### config.mk
export PLATFORM = ihp-sg13g2
export DESIGN_NAME = quad_decoder
export DESIGN_NICKNAME = d
export VERILOG_FILES = /design/src/rtl/quad_decoder.sv
export SDC_FILE = /design/constraint.sdc
export NUM_CORES = 1
export LEC_CHECK = 0
export BUFFER_PORTS_ARGS = -buffer_cell sg13g2_buf_2
export CAP_MARGIN = 10
export CORE_MARGIN = 20
export CORE_UTILIZATION = 40
export CTS_CLUSTER_SIZE = 5
export DETAILED_ROUTE_END_ITERATION = 6
export PLACE_DENSITY = 0.72
export SYNTH_ARGS = -nofsm -noshare
export SYNTH_HDL_FRONTEND = slang
export SYNTH_SLANG_ARGS = --single-unit
### constraint.sdc
create_clock -name i_clk -period 2.4 [get_ports i_clk]
set_input_delay 0.48 -clock i_clk [delete_from_list [all_inputs] [get_ports i_clk]]
set_output_delay 0.48 -clock i_clk [all_outputs]
set_load 0.02 [all_outputs]
### src/rtl/quad_decoder.sv
// ============================================================================
// Module      : quad_decoder
// Description : Quadrature decoder for debounced rotary-encoder A/B channels.
//               Tracks the Gray-code phase, emits step/direction pulses, keeps
//               a signed position count and flags illegal double-bit jumps.
//               Optional index-channel clear: define QUAD_DECODER_INDEX_EN.
// Revision    : 1.0 - initial release
// ============================================================================
`default_nettype none

module quad_decoder #(
    parameter int p_CNT_WIDTH = 16,
    parameter int p_X4        = 1,
    parameter int p_SATURATE  = 0
) (
    input  logic                   i_clk,
    input  logic                   i_rst_n,
    input  logic                   i_a,
    input  logic                   i_b,
    input  logic                   i_en,
    input  logic                   i_clr,
    input  logic                   i_err_clr,
`ifdef QUAD_DECODER_INDEX_EN
    input  logic                   i_idx,
    output logic                   o_idx,
`endif
    output logic [p_CNT_WIDTH-1:0] ov_pos,
    output logic                   o_step,
    output logic                   o_dir,
    output logic                   o_err
);

    localparam logic [p_CNT_WIDTH-1:0] c_POS_MAX = {1'b0, {(p_CNT_WIDTH-1){1'b1}}};
    localparam logic [p_CNT_WIDTH-1:0] c_POS_MIN = {1'b1, {(p_CNT_WIDTH-1){1'b0}}};
    localparam logic [p_CNT_WIDTH-1:0] c_ONE     = {{(p_CNT_WIDTH-1){1'b0}}, 1'b1};
    localparam logic [p_CNT_WIDTH-1:0] c_ZERO    = '0;

    typedef enum logic [0:0] {
        S_UNPRIMED = 1'b0,
        S_TRACK    = 1'b1
    } state_t;

    state_t                   state_q, state_d;
    logic [1:0]               prev_q, prev_d;
    logic [p_CNT_WIDTH-1:0]   pos_q, pos_d;
    logic                     step_q, step_d;
    logic                     dir_q, dir_d;
    logic                     err_q, err_d;

    logic [1:0]               w_cur;
    logic                     w_moved;
    logic                     w_illegal;
    logic                     w_legal;
    logic                     w_up;
    logic                     w_cand;
    logic                     w_count;
    logic                     w_clr;
    logic [p_CNT_WIDTH-1:0]   w_pos_inc;
    logic [p_CNT_WIDTH-1:0]   w_pos_dec;
    logic [p_CNT_WIDTH-1:0]   w_pos_step;

`ifdef QUAD_DECODER_INDEX_EN
    logic                     idx_prev_q, idx_prev_d;
    logic                     idx_q, idx_d;
    logic                     w_idx_rise;
`endif

    // Successor phase in the clockwise direction: 00 -> 01 -> 11 -> 10 -> 00.
    function automatic logic [1:0] next_up(input logic [1:0] ph);
        logic [1:0] nxt;
        case (ph)
            2'b00:   nxt = 2'b01;
            2'b01:   nxt = 2'b11;
            2'b11:   nxt = 2'b10;
            default: nxt = 2'b00;
        endcase
        return nxt;
    endfunction

    always_comb begin
        w_cur     = {i_a, i_b};
        state_d   = S_TRACK;
        prev_d    = w_cur;

        w_moved   = (state_q == S_TRACK) && (w_cur != prev_q);
        w_illegal = w_moved && (w_cur == ~prev_q);
        w_legal   = w_moved && !w_illegal;
        w_up      = (w_cur == next_up(prev_q));

        // In x1 mode only arrivals at detent 00 count: from 10 (up) or 01 (down).
        if (p_X4 != 0) begin
            w_cand = w_legal;
        end else begin
            w_cand = w_legal && (w_cur == 2'b00);
        end
        w_count = w_cand && i_en;

        w_pos_inc = pos_q + c_ONE;
        w_pos_dec = pos_q - c_ONE;
        if (p_SATURATE != 0 && pos_q == c_POS_MAX) begin
            w_pos_inc = c_POS_MAX;
        end
        if (p_SATURATE != 0 && pos_q == c_POS_MIN) begin
            w_pos_dec = c_POS_MIN;
        end
        w_pos_step = w_up ? w_pos_inc : w_pos_dec;

`ifdef QUAD_DECODER_INDEX_EN
        idx_prev_d = i_idx;
        w_idx_rise = i_idx && !idx_prev_q;
        idx_d      = w_idx_rise;
        w_clr      = i_clr || w_idx_rise;
`else
        w_clr      = i_clr;
`endif

        if (w_clr) begin
            pos_d = c_ZERO;
        end else if (w_count) begin
            pos_d = w_pos_step;
        end else begin
            pos_d = pos_q;
        end

        step_d = w_count;
        dir_d  = w_count ? w_up : dir_q;

        // A new illegal jump outranks a simultaneous clear request.
        if (w_illegal) begin
            err_d = 1'b1;
        end else if (i_err_clr) begin
            err_d = 1'b0;
        end else begin
            err_d = err_q;
        end
    end

    always_ff @(posedge i_clk) begin
        if (!i_rst_n) begin
            state_q    <= S_UNPRIMED;
            prev_q     <= 2'b00;
            pos_q      <= c_ZERO;
            step_q     <= 1'b0;
            dir_q      <= 1'b0;
            err_q      <= 1'b0;
`ifdef QUAD_DECODER_INDEX_EN
            idx_prev_q <= 1'b0;
            idx_q      <= 1'b0;
`endif
        end else begin
            state_q    <= state_d;
            prev_q     <= prev_d;
            pos_q      <= pos_d;
            step_q     <= step_d;
            dir_q      <= dir_d;
            err_q      <= err_d;
`ifdef QUAD_DECODER_INDEX_EN
            idx_prev_q <= idx_prev_d;
            idx_q      <= idx_d;
`endif
        end
    end

    assign ov_pos = pos_q;
    assign o_step = step_q;
    assign o_dir  = dir_q;
    assign o_err  = err_q;
`ifdef QUAD_DECODER_INDEX_EN
    assign o_idx  = idx_q;
`endif

endmodule

`default_nettype wire

==> results of run 1 <==
-- report_power, final --
part           internal, W  switching (W)
logic            0.0000414      0.0000569
clock network    0.0000792      0.0000785
registers         0.000509     0.00000794
total             0.000629       0.000143
-- per-layer routing --
metal	vias up	global-route usage [%]	share of wire [%]
Metal1	669	-	-
Metal2	509	12.8	57
Metal3	21	6.45	41
Metal4	0	0	1.9
Metal5	-	0	0
-- metrics by stage --
stage / setup WS, ns / cell area [µm²] / util, %
after detailed placement: 0.651 / 2880 / 48.1
after global routing: 0.737 / 2960 / 49.5
after floorplan: 0.996 / 2700 / -
after global placement: 0.671 / 2880 / 48.1
final: 0.848 / 2960 / 49.5
after CTS: 0.856 / 2960 / 49.5
-- cells in the mapped netlist, types with 4 or more instances --
master | n | area (µm²)
mux2_1 | 11 | 200
and2_1 | 12 | 109
dfrbpq_1 | 22 | 1080
o21ai_1 | 5 | 45.4
a21oi_1 | 17 | 154
nor3_1 | 4 | 36.3
nand2_1 | 7 | 50.8
nand3_1 | 10 | 90.7
nor2_1 | 21 | 152
xor2_1 | 5 | 72.6
or3_1 | 4 | 50.8
inv_1 | 4 | 21.8
nand4_1 | 8 | 87.1
-- sequential cells by signal, summed over array words and instances (netlist names) --
signal	count
prev_q	2
o_dir	1
o_step	1
o_err	1
state_q	1
ov_pos	16
-- worst max-delay path by stage --
stage	to	slack (ns)	depth (start not counted)
4_1_cts	ov_pos[6]	0.86	8
2_1_floorplan	ov_pos[11]	1.0	6
6_report	ov_pos[6]	0.85	8
5_1_grt	ov_pos[6]	0.74	8
3_3_place_gp	ov_pos[6]	0.67	8
3_5_place_dp	ov_pos[6]	0.65	8
-- cell families after synthesis --
kind of cell / count (synthesis) / share of synthesized area [%]
xor gates and xnor gates: 8 / 4.56
and+or+nand+nor: 80 / 29.9
other: 1 / 0.285
muxes: 11 / 7.85
DFF: 22 / 42.4
AOI/OAI and AO/OA: 25 / 9.34
buffers and inverters: 12 / 5.71
-- worst max-delay path: cells and delay by family --
kind | cells | cell delay [ns]
buffers and inverters | 3 | 0.37
AOI/OAI and AO/OA | 2 | 0.27
xor gates and xnor gates | 1 | 0.19
muxes | 1 | 0.17
and+or+nand+nor | 1 | 0.14
-- cell type report --
type,instances,area [µm²]
clock buffer,5,72.6
clock inverter,2,10.9
fill,380,3020
inverter,4,21.8
multi-input combinational,124,1310
sequential,22,1080
tie,22,160
timing repair buffer,36,307
==> impl_metrics.csv, run 1 <==
group,metric,value,unit
critical_path,path_class,"in2reg",
cts,cts_tree,"done",
placement,routabilityCongestion,0.477,
placement,dp_cells,208,
route,vias_per_cell,5.58,
cts,cts_resized,0,
global_route,grt_pass1_vias,1214,
cts,cts.path.max_buffers,2,
critical_path,slowest_stage,"xor2_1",
floorplanning,core_area,5990,µm²
critical_path,end_kind,"register",
floorplanning,tapCellCount,0,
critical_path,rrSetupSlack,0.97,ns
route,first_iter_violations,56,
power,leakagePower,197,nW
synth,syn-cell-area,2540,µm²
critical_path,arrival,1.63,ns
synth,ys_seq_area_share,42.4,%
global_route,antenna_found_initial,0,
critical_path,crit_fanout,8,
route,wl_metal2,2490,µm
placement,dp_hpwl,3480,µm
hold_path,hold_start,"state_q",
finish,area_growth_syn_to_layout,16.5,%
synth,synthDistinctLibCells,30,
timing,fin_setup_tns,0,ns
route,num_vias,1199,
cts,cts-htree-levels,2,
synth,synthFlopType,"dfrbpq_1",
hold_path,worstHoldPathCells,2,
critical_path,crit_required,2.47,ns
cts,cts-root-buf,"buf_4",
finish,num_antenna_cells,0,
critical_path,cp_common_cell,"buf_1",
timing,hold_ws,0.309,ns
floorplanning,num_rows,20,
route,antenna_left,0,
cts,clk_pin_slew,0.04,ns
floorplanning,initial_core_util,42.5,%
finish,final_cell_mix,"25 x buf_2, 22 x dfrbpq_1, 22 x tiehi, 21 x nor2_1, 17 x a21oi_1",
route,wl_metal3,1780,µm
finish,final_common_cell,"buf_2",
timing,fin_skew,0.00693,ns
power,power_density,261,nW/µm²
floorplanning,die_x,120,µm
critical_path,cp-startpoint,"i_b",
synth,synthCells,159,
route,first_pass_iters,4,
floorplanning,fp.dieH,120,µm
job,timing.max_cap.violations,0,
route,drc,0,
synth,ys_seq_elements,22,
global_route,grt_remaining_overflow,0,
cts,cts-hold-fix-buffers,0,
cts,clk_latency,0.19,ns
timing,post-route-period-util,64.7,%
timing,drv_slew,0,
timing,timing.fmax,0.644,GHz
outcome,outcome,"completed",
placement,port_buffers,25,
timing,min_period,1.55,ns
cts,cts_setup_buffers,0,
global_route,grt.total_usage,4.61,%
timing,setup_viol,0,
critical_path,r2r_end,"ov_pos[14]",
hold_path,hp-class,"reg2reg",
synth,yosysWarningCount,1,
finish,final_net_count,222,
floorplanning,dieArea,14300,µm²
timing,worst_pin_slew,0.427,ns
critical_path,critPathMaxStageDelay,0.19,ns
cts,cts_buffers,5,
critical_path,rr_startpoint,"ov_pos[0]",
floorplanning,io_pins,26,
hold_path,hold_end,"o_err",
critical_path,reg2reg_depth,6,
synth,syn_avg_cell_area,16.0,µm²
power,peakVddDrop,1.81,mV
timing,drv_fanout,0,
finish,finalNonFillerCells,215,
global_route,grt_pass1_wl,7340,µm
critical_path,crit_chain,"buf_2, xor2_1, nand2_2, a21o_1, buf_1, buf_1, a21oi_1, mux2_1",
route,dr_wl_metal4,84,µm
timing,rsz0062_at_grt,"false",
cts,cts.sink_count,22,
route,totalWireLength,4360,µm
finish,drive_above_1_share,16.3,%
critical_path,crit_path_start_kind,"input pin",
timing,hold_viol,0,
power,power,0.000773,W
global_route,grt_max_degree,9,
timing,max-slew-margin-rel,83.0,%
route,wl_per_cell,20.3,µm
Power figures use the tool's default switching activity.
==> run 2, diff against run 1 <==
PLACE_DENSITY = 0.75   (was 0.72)
clock period = 1.35 ns   (was 2.4 ns; I/O delays follow)
==> impl_metrics.csv, run 2 (synthesis gave the netlist of run 1 again) <==
group,metric,value,unit
critical_path,path_class,"reg2reg",
route,num_vias,1299,
timing,drv_slew,0,
finish,area_growth_syn_to_layout,22.1,%
timing,fin_skew,0.00536,ns
timing,timing.fmax,0.783,GHz
cts,cts-root-buf,"buf_4",
power,pwr-share-seq,65.4,%
power,power.switching,0.000271,W
timing,max-slew-margin-rel,91.2,%
critical_path,end_kind,"register",
timing,setup_viol,0,
route,vias_per_cell,5.58,
finish,drive_above_1_share,16.7,%
finish,final_common_cell,"buf_2",
global_route,grt_pass1_wl,7620,µm
cts,cts_tree,"done",
route,totalWireLength,4700,µm
cts,cts-htree-levels,2,
floorplanning,fp.dieH,120,µm
critical_path,cp_common_cell,"nand4_1",
cts,clk_latency,0.20,ns
critical_path,crit_required,1.43,ns
critical_path,slowest_stage,"dfrbpq_1",
critical_path,critPathMaxStageDelay,0.20,ns
job,timing.max_cap.violations,0,
route,first_iter_violations,44,
critical_path,crit_chain,"nand4_1, buf_4, nor4_2, buf_2, nand4_1, a21oi_1, mux2_1",
floorplanning,die_x,120,µm
finish,final_net_count,240,
global_route,grt.total_usage,4.83,%
cts,clk_pin_slew,0.04,ns
floorplanning,core_area,5990,µm²
global_route,antenna_found_initial,0,
timing,worst_pin_slew,0.220,ns
finish,num_antenna_cells,0,
floorplanning,tapCellCount,0,
power,leakagePower,193,nW
power,p_comb_share,13.8,%
hold_path,hp-class,"in2reg",
power,swShare,19.3,%
critical_path,critPathTopFamily,"simple AND/OR/NAND/NOR gates",
critical_path,crit_path_start_kind,"register",
route,wl_per_cell,20.2,µm
finish,final_cell_mix,"28 x buf_2, 25 x buf_1, 22 x dfrbpq_1, 22 x tiehi, 21 x nor2_1",
route,antenna_left,0,
power,peakVddDrop,2.78,mV
finish,fill_cells,356,
route,first_pass_iters,4,
cts,cts.path.max_buffers,2,
critical_path,crit_fanout,7,
timing,hold_viol,0,
cts,cts.sink_count,22,
placement,dpl_cell_area,3010,µm²
finish,final_area,3110,µm²
placement,port_buffers,25,
global_route,grt_max_degree,9,
timing,finalWorstSetupSlack,0.0731,ns
placement,pre_cts_slack,-0.00872,ns
finish,largest_reg_flops,16,
route,drc,0,
floorplanning,num_rows,20,
timing,drv_fanout,0,
floorplanning,io_pins,26,
timing,min_period,1.28,ns
power,p_int,0.00113,W
floorplanning,initial_core_util,42.5,%
timing,rsz0062_at_grt,"true",
cts,cts_buffers,5,
floorplanning,dieArea,14300,µm²
critical_path,critPathBufInv,2,
global_route,grt_remaining_overflow,0,
power,power.clock.fraction,20.8,%
critical_path,arrival,1.36,ns
placement,routabilityCongestion,0.481,
global_route,grt_pass1_vias,1285,
outcome,outcome,"completed",
placement,dp_hpwl,3690,µm
timing,hold_ws,0.185,ns
critical_path,rrSetupSlack,0.07,ns
timing,post-route-period-util,94.6,%
power,power_density,450,nW/µm²
run 2: final timing paths:
kind	start	endpoint	cells past startpoint
worst min-delay path	i_rst_n	state_q	1
worst min register to register	state_q	o_err	2
worst max-delay path	ov_pos[0]	ov_pos[14]	7
worst max register to register	ov_pos[0]	ov_pos[14]	7
run 2: layout make-up:
| type | instances | area [µm²] | area share [%] |
|---|---|---|---|
| multi-input combinational | 124 | 1310 | 42.3 |
| sequential | 22 | 1080 | 34.7 |
| timing repair buffer | 54 | 450 | 14.5 |
| tie | 22 | 160 | 5.14 |
| clock buffer | 5 | 72.6 | 2.34 |
| inverter | 4 | 21.8 | 0.701 |
| clock inverter | 2 | 10.9 | 0.350 |
run 2: through the flow:
step,utilization [%],power [W],setup TNS (ns),cells
final,51.9,0.00140,0,233
after floorplan,-,0.00107,0,180
after detailed placement,50.2,0.00112,-0.00872,225
after global routing,51.9,0.00145,-0.0366,233
after global placement,50.2,0.00111,0,225
after CTS,51.6,0.00141,0,232
run 2: worst register-to-register path, stage by stage (launching register included):
cell and delay, ns:
dfrbpq_1 0.20, nand4_1 0.13, buf_4 0.12, nor4_2 0.14, buf_2 0.17, nand4_1 0.12
a21oi_1 0.12, mux2_1 0.17
run 2: timing repair:
action | CTS | global route
hold buffers | 0 | 0
setup buffers | 0 | 1
setup endpoints to repair | 0 | 5
endpoints found under the hold margin | 0 | 0
resized for setup | 0 | 1
run 2: routing by layer:
metal | global-route usage, % | wire (µm)
Metal2 | 12.9 | 2590
Metal3 | 7.16 | 1990
Metal4 | 0 | 120
Metal5 | 0 | 0
run 2: power by group through the flow:
stage / Sequential [W] / Clock [W] / Combinational (W)
finish: 0.000914 / 0.000291 / 0.000193
global route: 0.000915 / 0.000321 / 0.000214
CTS: 0.000914 / 0.000303 / 0.000192
detailed placement: 0.000926 / 0 / 0.000191
global placement: 0.000925 / 0 / 0.000186
floorplan: 0.000936 / 0 / 0.000130
==> run 3, diff against run 2 <==
MAX_ROUTING_LAYER = Metal4   (was default)
==> impl_metrics.csv, run 3 (synthesis gave the netlist of run 1 again) <==
group,metric,value,unit
outcome,outcome,"completed",
power,swShare,19.3,%
cts,cts.sink_count,22,
global_route,grt_pass1_vias,1287,
cts,cts-htree-levels,2,
global_route,grt.total_usage,6.74,%
timing,rsz0062_at_grt,"true",
power,peakVddDrop,2.77,mV
route,totalWireLength,4680,µm
critical_path,cp-startpoint,"ov_pos[0]",
critical_path,r2r_end,"ov_pos[14]",
finish,final_common_cell,"buf_2",
finish,area_growth_syn_to_layout,22.1,%
cts,cts-root-buf,"buf_4",
critical_path,rrSetupSlack,0.08,ns
placement,routabilityCongestion,0.594,
placement,dp_cells,225,
critical_path,slowest_stage,"dfrbpq_1",
critical_path,arrival,1.35,ns
power,p_comb_share,13.8,%
placement,pre_cts_slack,-0.00872,ns
global_route,grt_remaining_overflow,0,
timing,fin_skew,0.00674,ns
floorplanning,dieArea,14300,µm²
critical_path,reg2reg_depth,7,
finish,drive_above_1_share,16.7,%
power,pwr-share-seq,65.4,%
finish,final_net_count,240,
timing,hold_ws,0.187,ns
finish,final_cell_mix,"28 x buf_2, 25 x buf_1, 22 x dfrbpq_1, 22 x tiehi, 21 x nor2_1",
floorplanning,num_rows,20,
floorplanning,tapCellCount,0,
critical_path,rr_startpoint,"ov_pos[0]",
cts,cts.path.max_buffers,2,
critical_path,path_class,"reg2reg",
route,first_pass_iters,4,
finish,fill_cells,356,
power,power.clock.fraction,20.8,%
floorplanning,die_x,120,µm
finish,fin_util,51.9,%
floorplanning,core_area,5990,µm²
critical_path,end_kind,"register",
critical_path,crit_required,1.43,ns
hold_path,hp-class,"in2reg",
placement,dp_hpwl,3690,µm
timing,drv_fanout,0,
route,wl_metal3,1960,µm
power,p_int,0.00113,W
finish,largest_reg_flops,16,
timing,fin_setup_tns,0,ns
timing,setup_viol,0,
timing,hold_viol,0,
critical_path,crit_fanout,7,
global_route,grt_pass1_wl,7640,µm
timing,max-slew-margin-rel,91.5,%
timing,post-route-period-util,93.9,%
floorplanning,fp.dieH,120,µm
timing,min_period,1.27,ns
floorplanning,io_pins,26,
critical_path,cp-endpoint,"ov_pos[14]",
critical_path,cp_common_cell,"nand4_1",
timing,timing.fmax,0.789,GHz
route,wl_metal2,2550,µm
power,leakagePower,193,nW
job,timing.max_cap.violations,0,
cts,cts_buffers,5,
cts,cts-hold-fix-buffers,0,
timing,worst_pin_slew,0.213,ns
finish,num_antenna_cells,0,
route,wl_per_cell,20.1,µm
timing,finalWorstSetupSlack,0.0823,ns
critical_path,critPathMaxStageDelay,0.20,ns
route,first_iter_violations,39,
placement,port_buffers,25,
global_route,antenna_found_initial,0,
cts,clk_pin_slew,0.04,ns
cts,cts_tree,"done",
timing,drv_slew,0,
route,dr_wl_metal4,167,µm
cts,clk_latency,0.20,ns
route,vias_per_cell,5.57,
power,power_density,450,nW/µm²
route,drc,0,
finish,finalNonFillerCells,233,
critical_path,crit_path_start_kind,"register",
floorplanning,initial_core_util,42.5,%
critical_path,crit_chain,"nand4_1, buf_4, nor4_2, buf_2, nand4_1, a21oi_1, mux2_1",
global_route,grt_max_degree,9,
route,antenna_left,0,
power,power.switching,0.000270,W
route,num_vias,1297,
## run 3: cell counts in the layout (fill, tap and decap cells not counted)
Identical to the previous run, type by type.
## run 3: critical path, delay by kind of cell, from the launching register on
| family | cells | cell delay (ns) |
|---|---|---|
| muxes | 1 | 0.17 |
| buffers and inverters | 2 | 0.28 |
| DFF | 1 | 0.20 |
| and+or+nand+nor | 3 | 0.38 |
| AOI/OAI and AO/OA | 1 | 0.12 |
## run 3: worst min path at each step
stage          startpoint      end  slack [ns]  cells after the start
2_1_floorplan     state_q    o_err        0.27                      2
3_3_place_gp        o_err    o_err        0.30                      2
3_5_place_dp        o_err    o_err        0.30                      2
4_1_cts           i_rst_n  state_q        0.18                      1
5_1_grt           i_rst_n  state_q        0.18                      1
6_report          i_rst_n  state_q        0.19                      1
## run 3: area by class of cell
| type | count | area [µm²] | share of cell area (%) |
|---|---|---|---|
| inverters | 4 | 21.8 | 0.701 |
| multi-input cells | 124 | 1310 | 42.3 |
| tie cells | 22 | 160 | 5.14 |
| clock inverters | 2 | 10.9 | 0.350 |
| flip-flops and latches | 22 | 1080 | 34.7 |
| repair buffers | 54 | 450 | 14.5 |
| clock buffers | 5 | 72.6 | 2.34 |
## run 3: power by group through the flow
stage	Clock (W)	Sequential, W	Combinational [W]
after global routing	0.000321	0.000915	0.000214
after CTS	0.000303	0.000914	0.000192
after floorplan	0	0.000936	0.000130
after detailed placement	0	0.000926	0.000191
final	0.000291	0.000914	0.000193
after global placement	0	0.000925	0.000186
## run 3: metal layers
| layer | GRT usage (%) | part of all wire, % | up-vias |
|---|---|---|---|
| Metal5 | - | 0 | - |
| Metal3 | 7.14 | 42 | 32 |
| Metal4 | 0 | 3.6 | 0 |
| Metal2 | 13.0 | 54 | 559 |
| Metal1 | - | - | 706 |
## run 3: timing repair
item	in CTS	in global routing
setup buffers	0	1
gates resized for setup	0	1
endpoints found under the setup margin	0	5
## run 3: per-stage QoR
stage	total power (W)	instance area [µm²]
floorplan	0.00107	2700
global placement	0.00111	3010
detailed placement	0.00112	3010
CTS	0.00141	3090
global route	0.00145	3110
finish	0.00140	3110
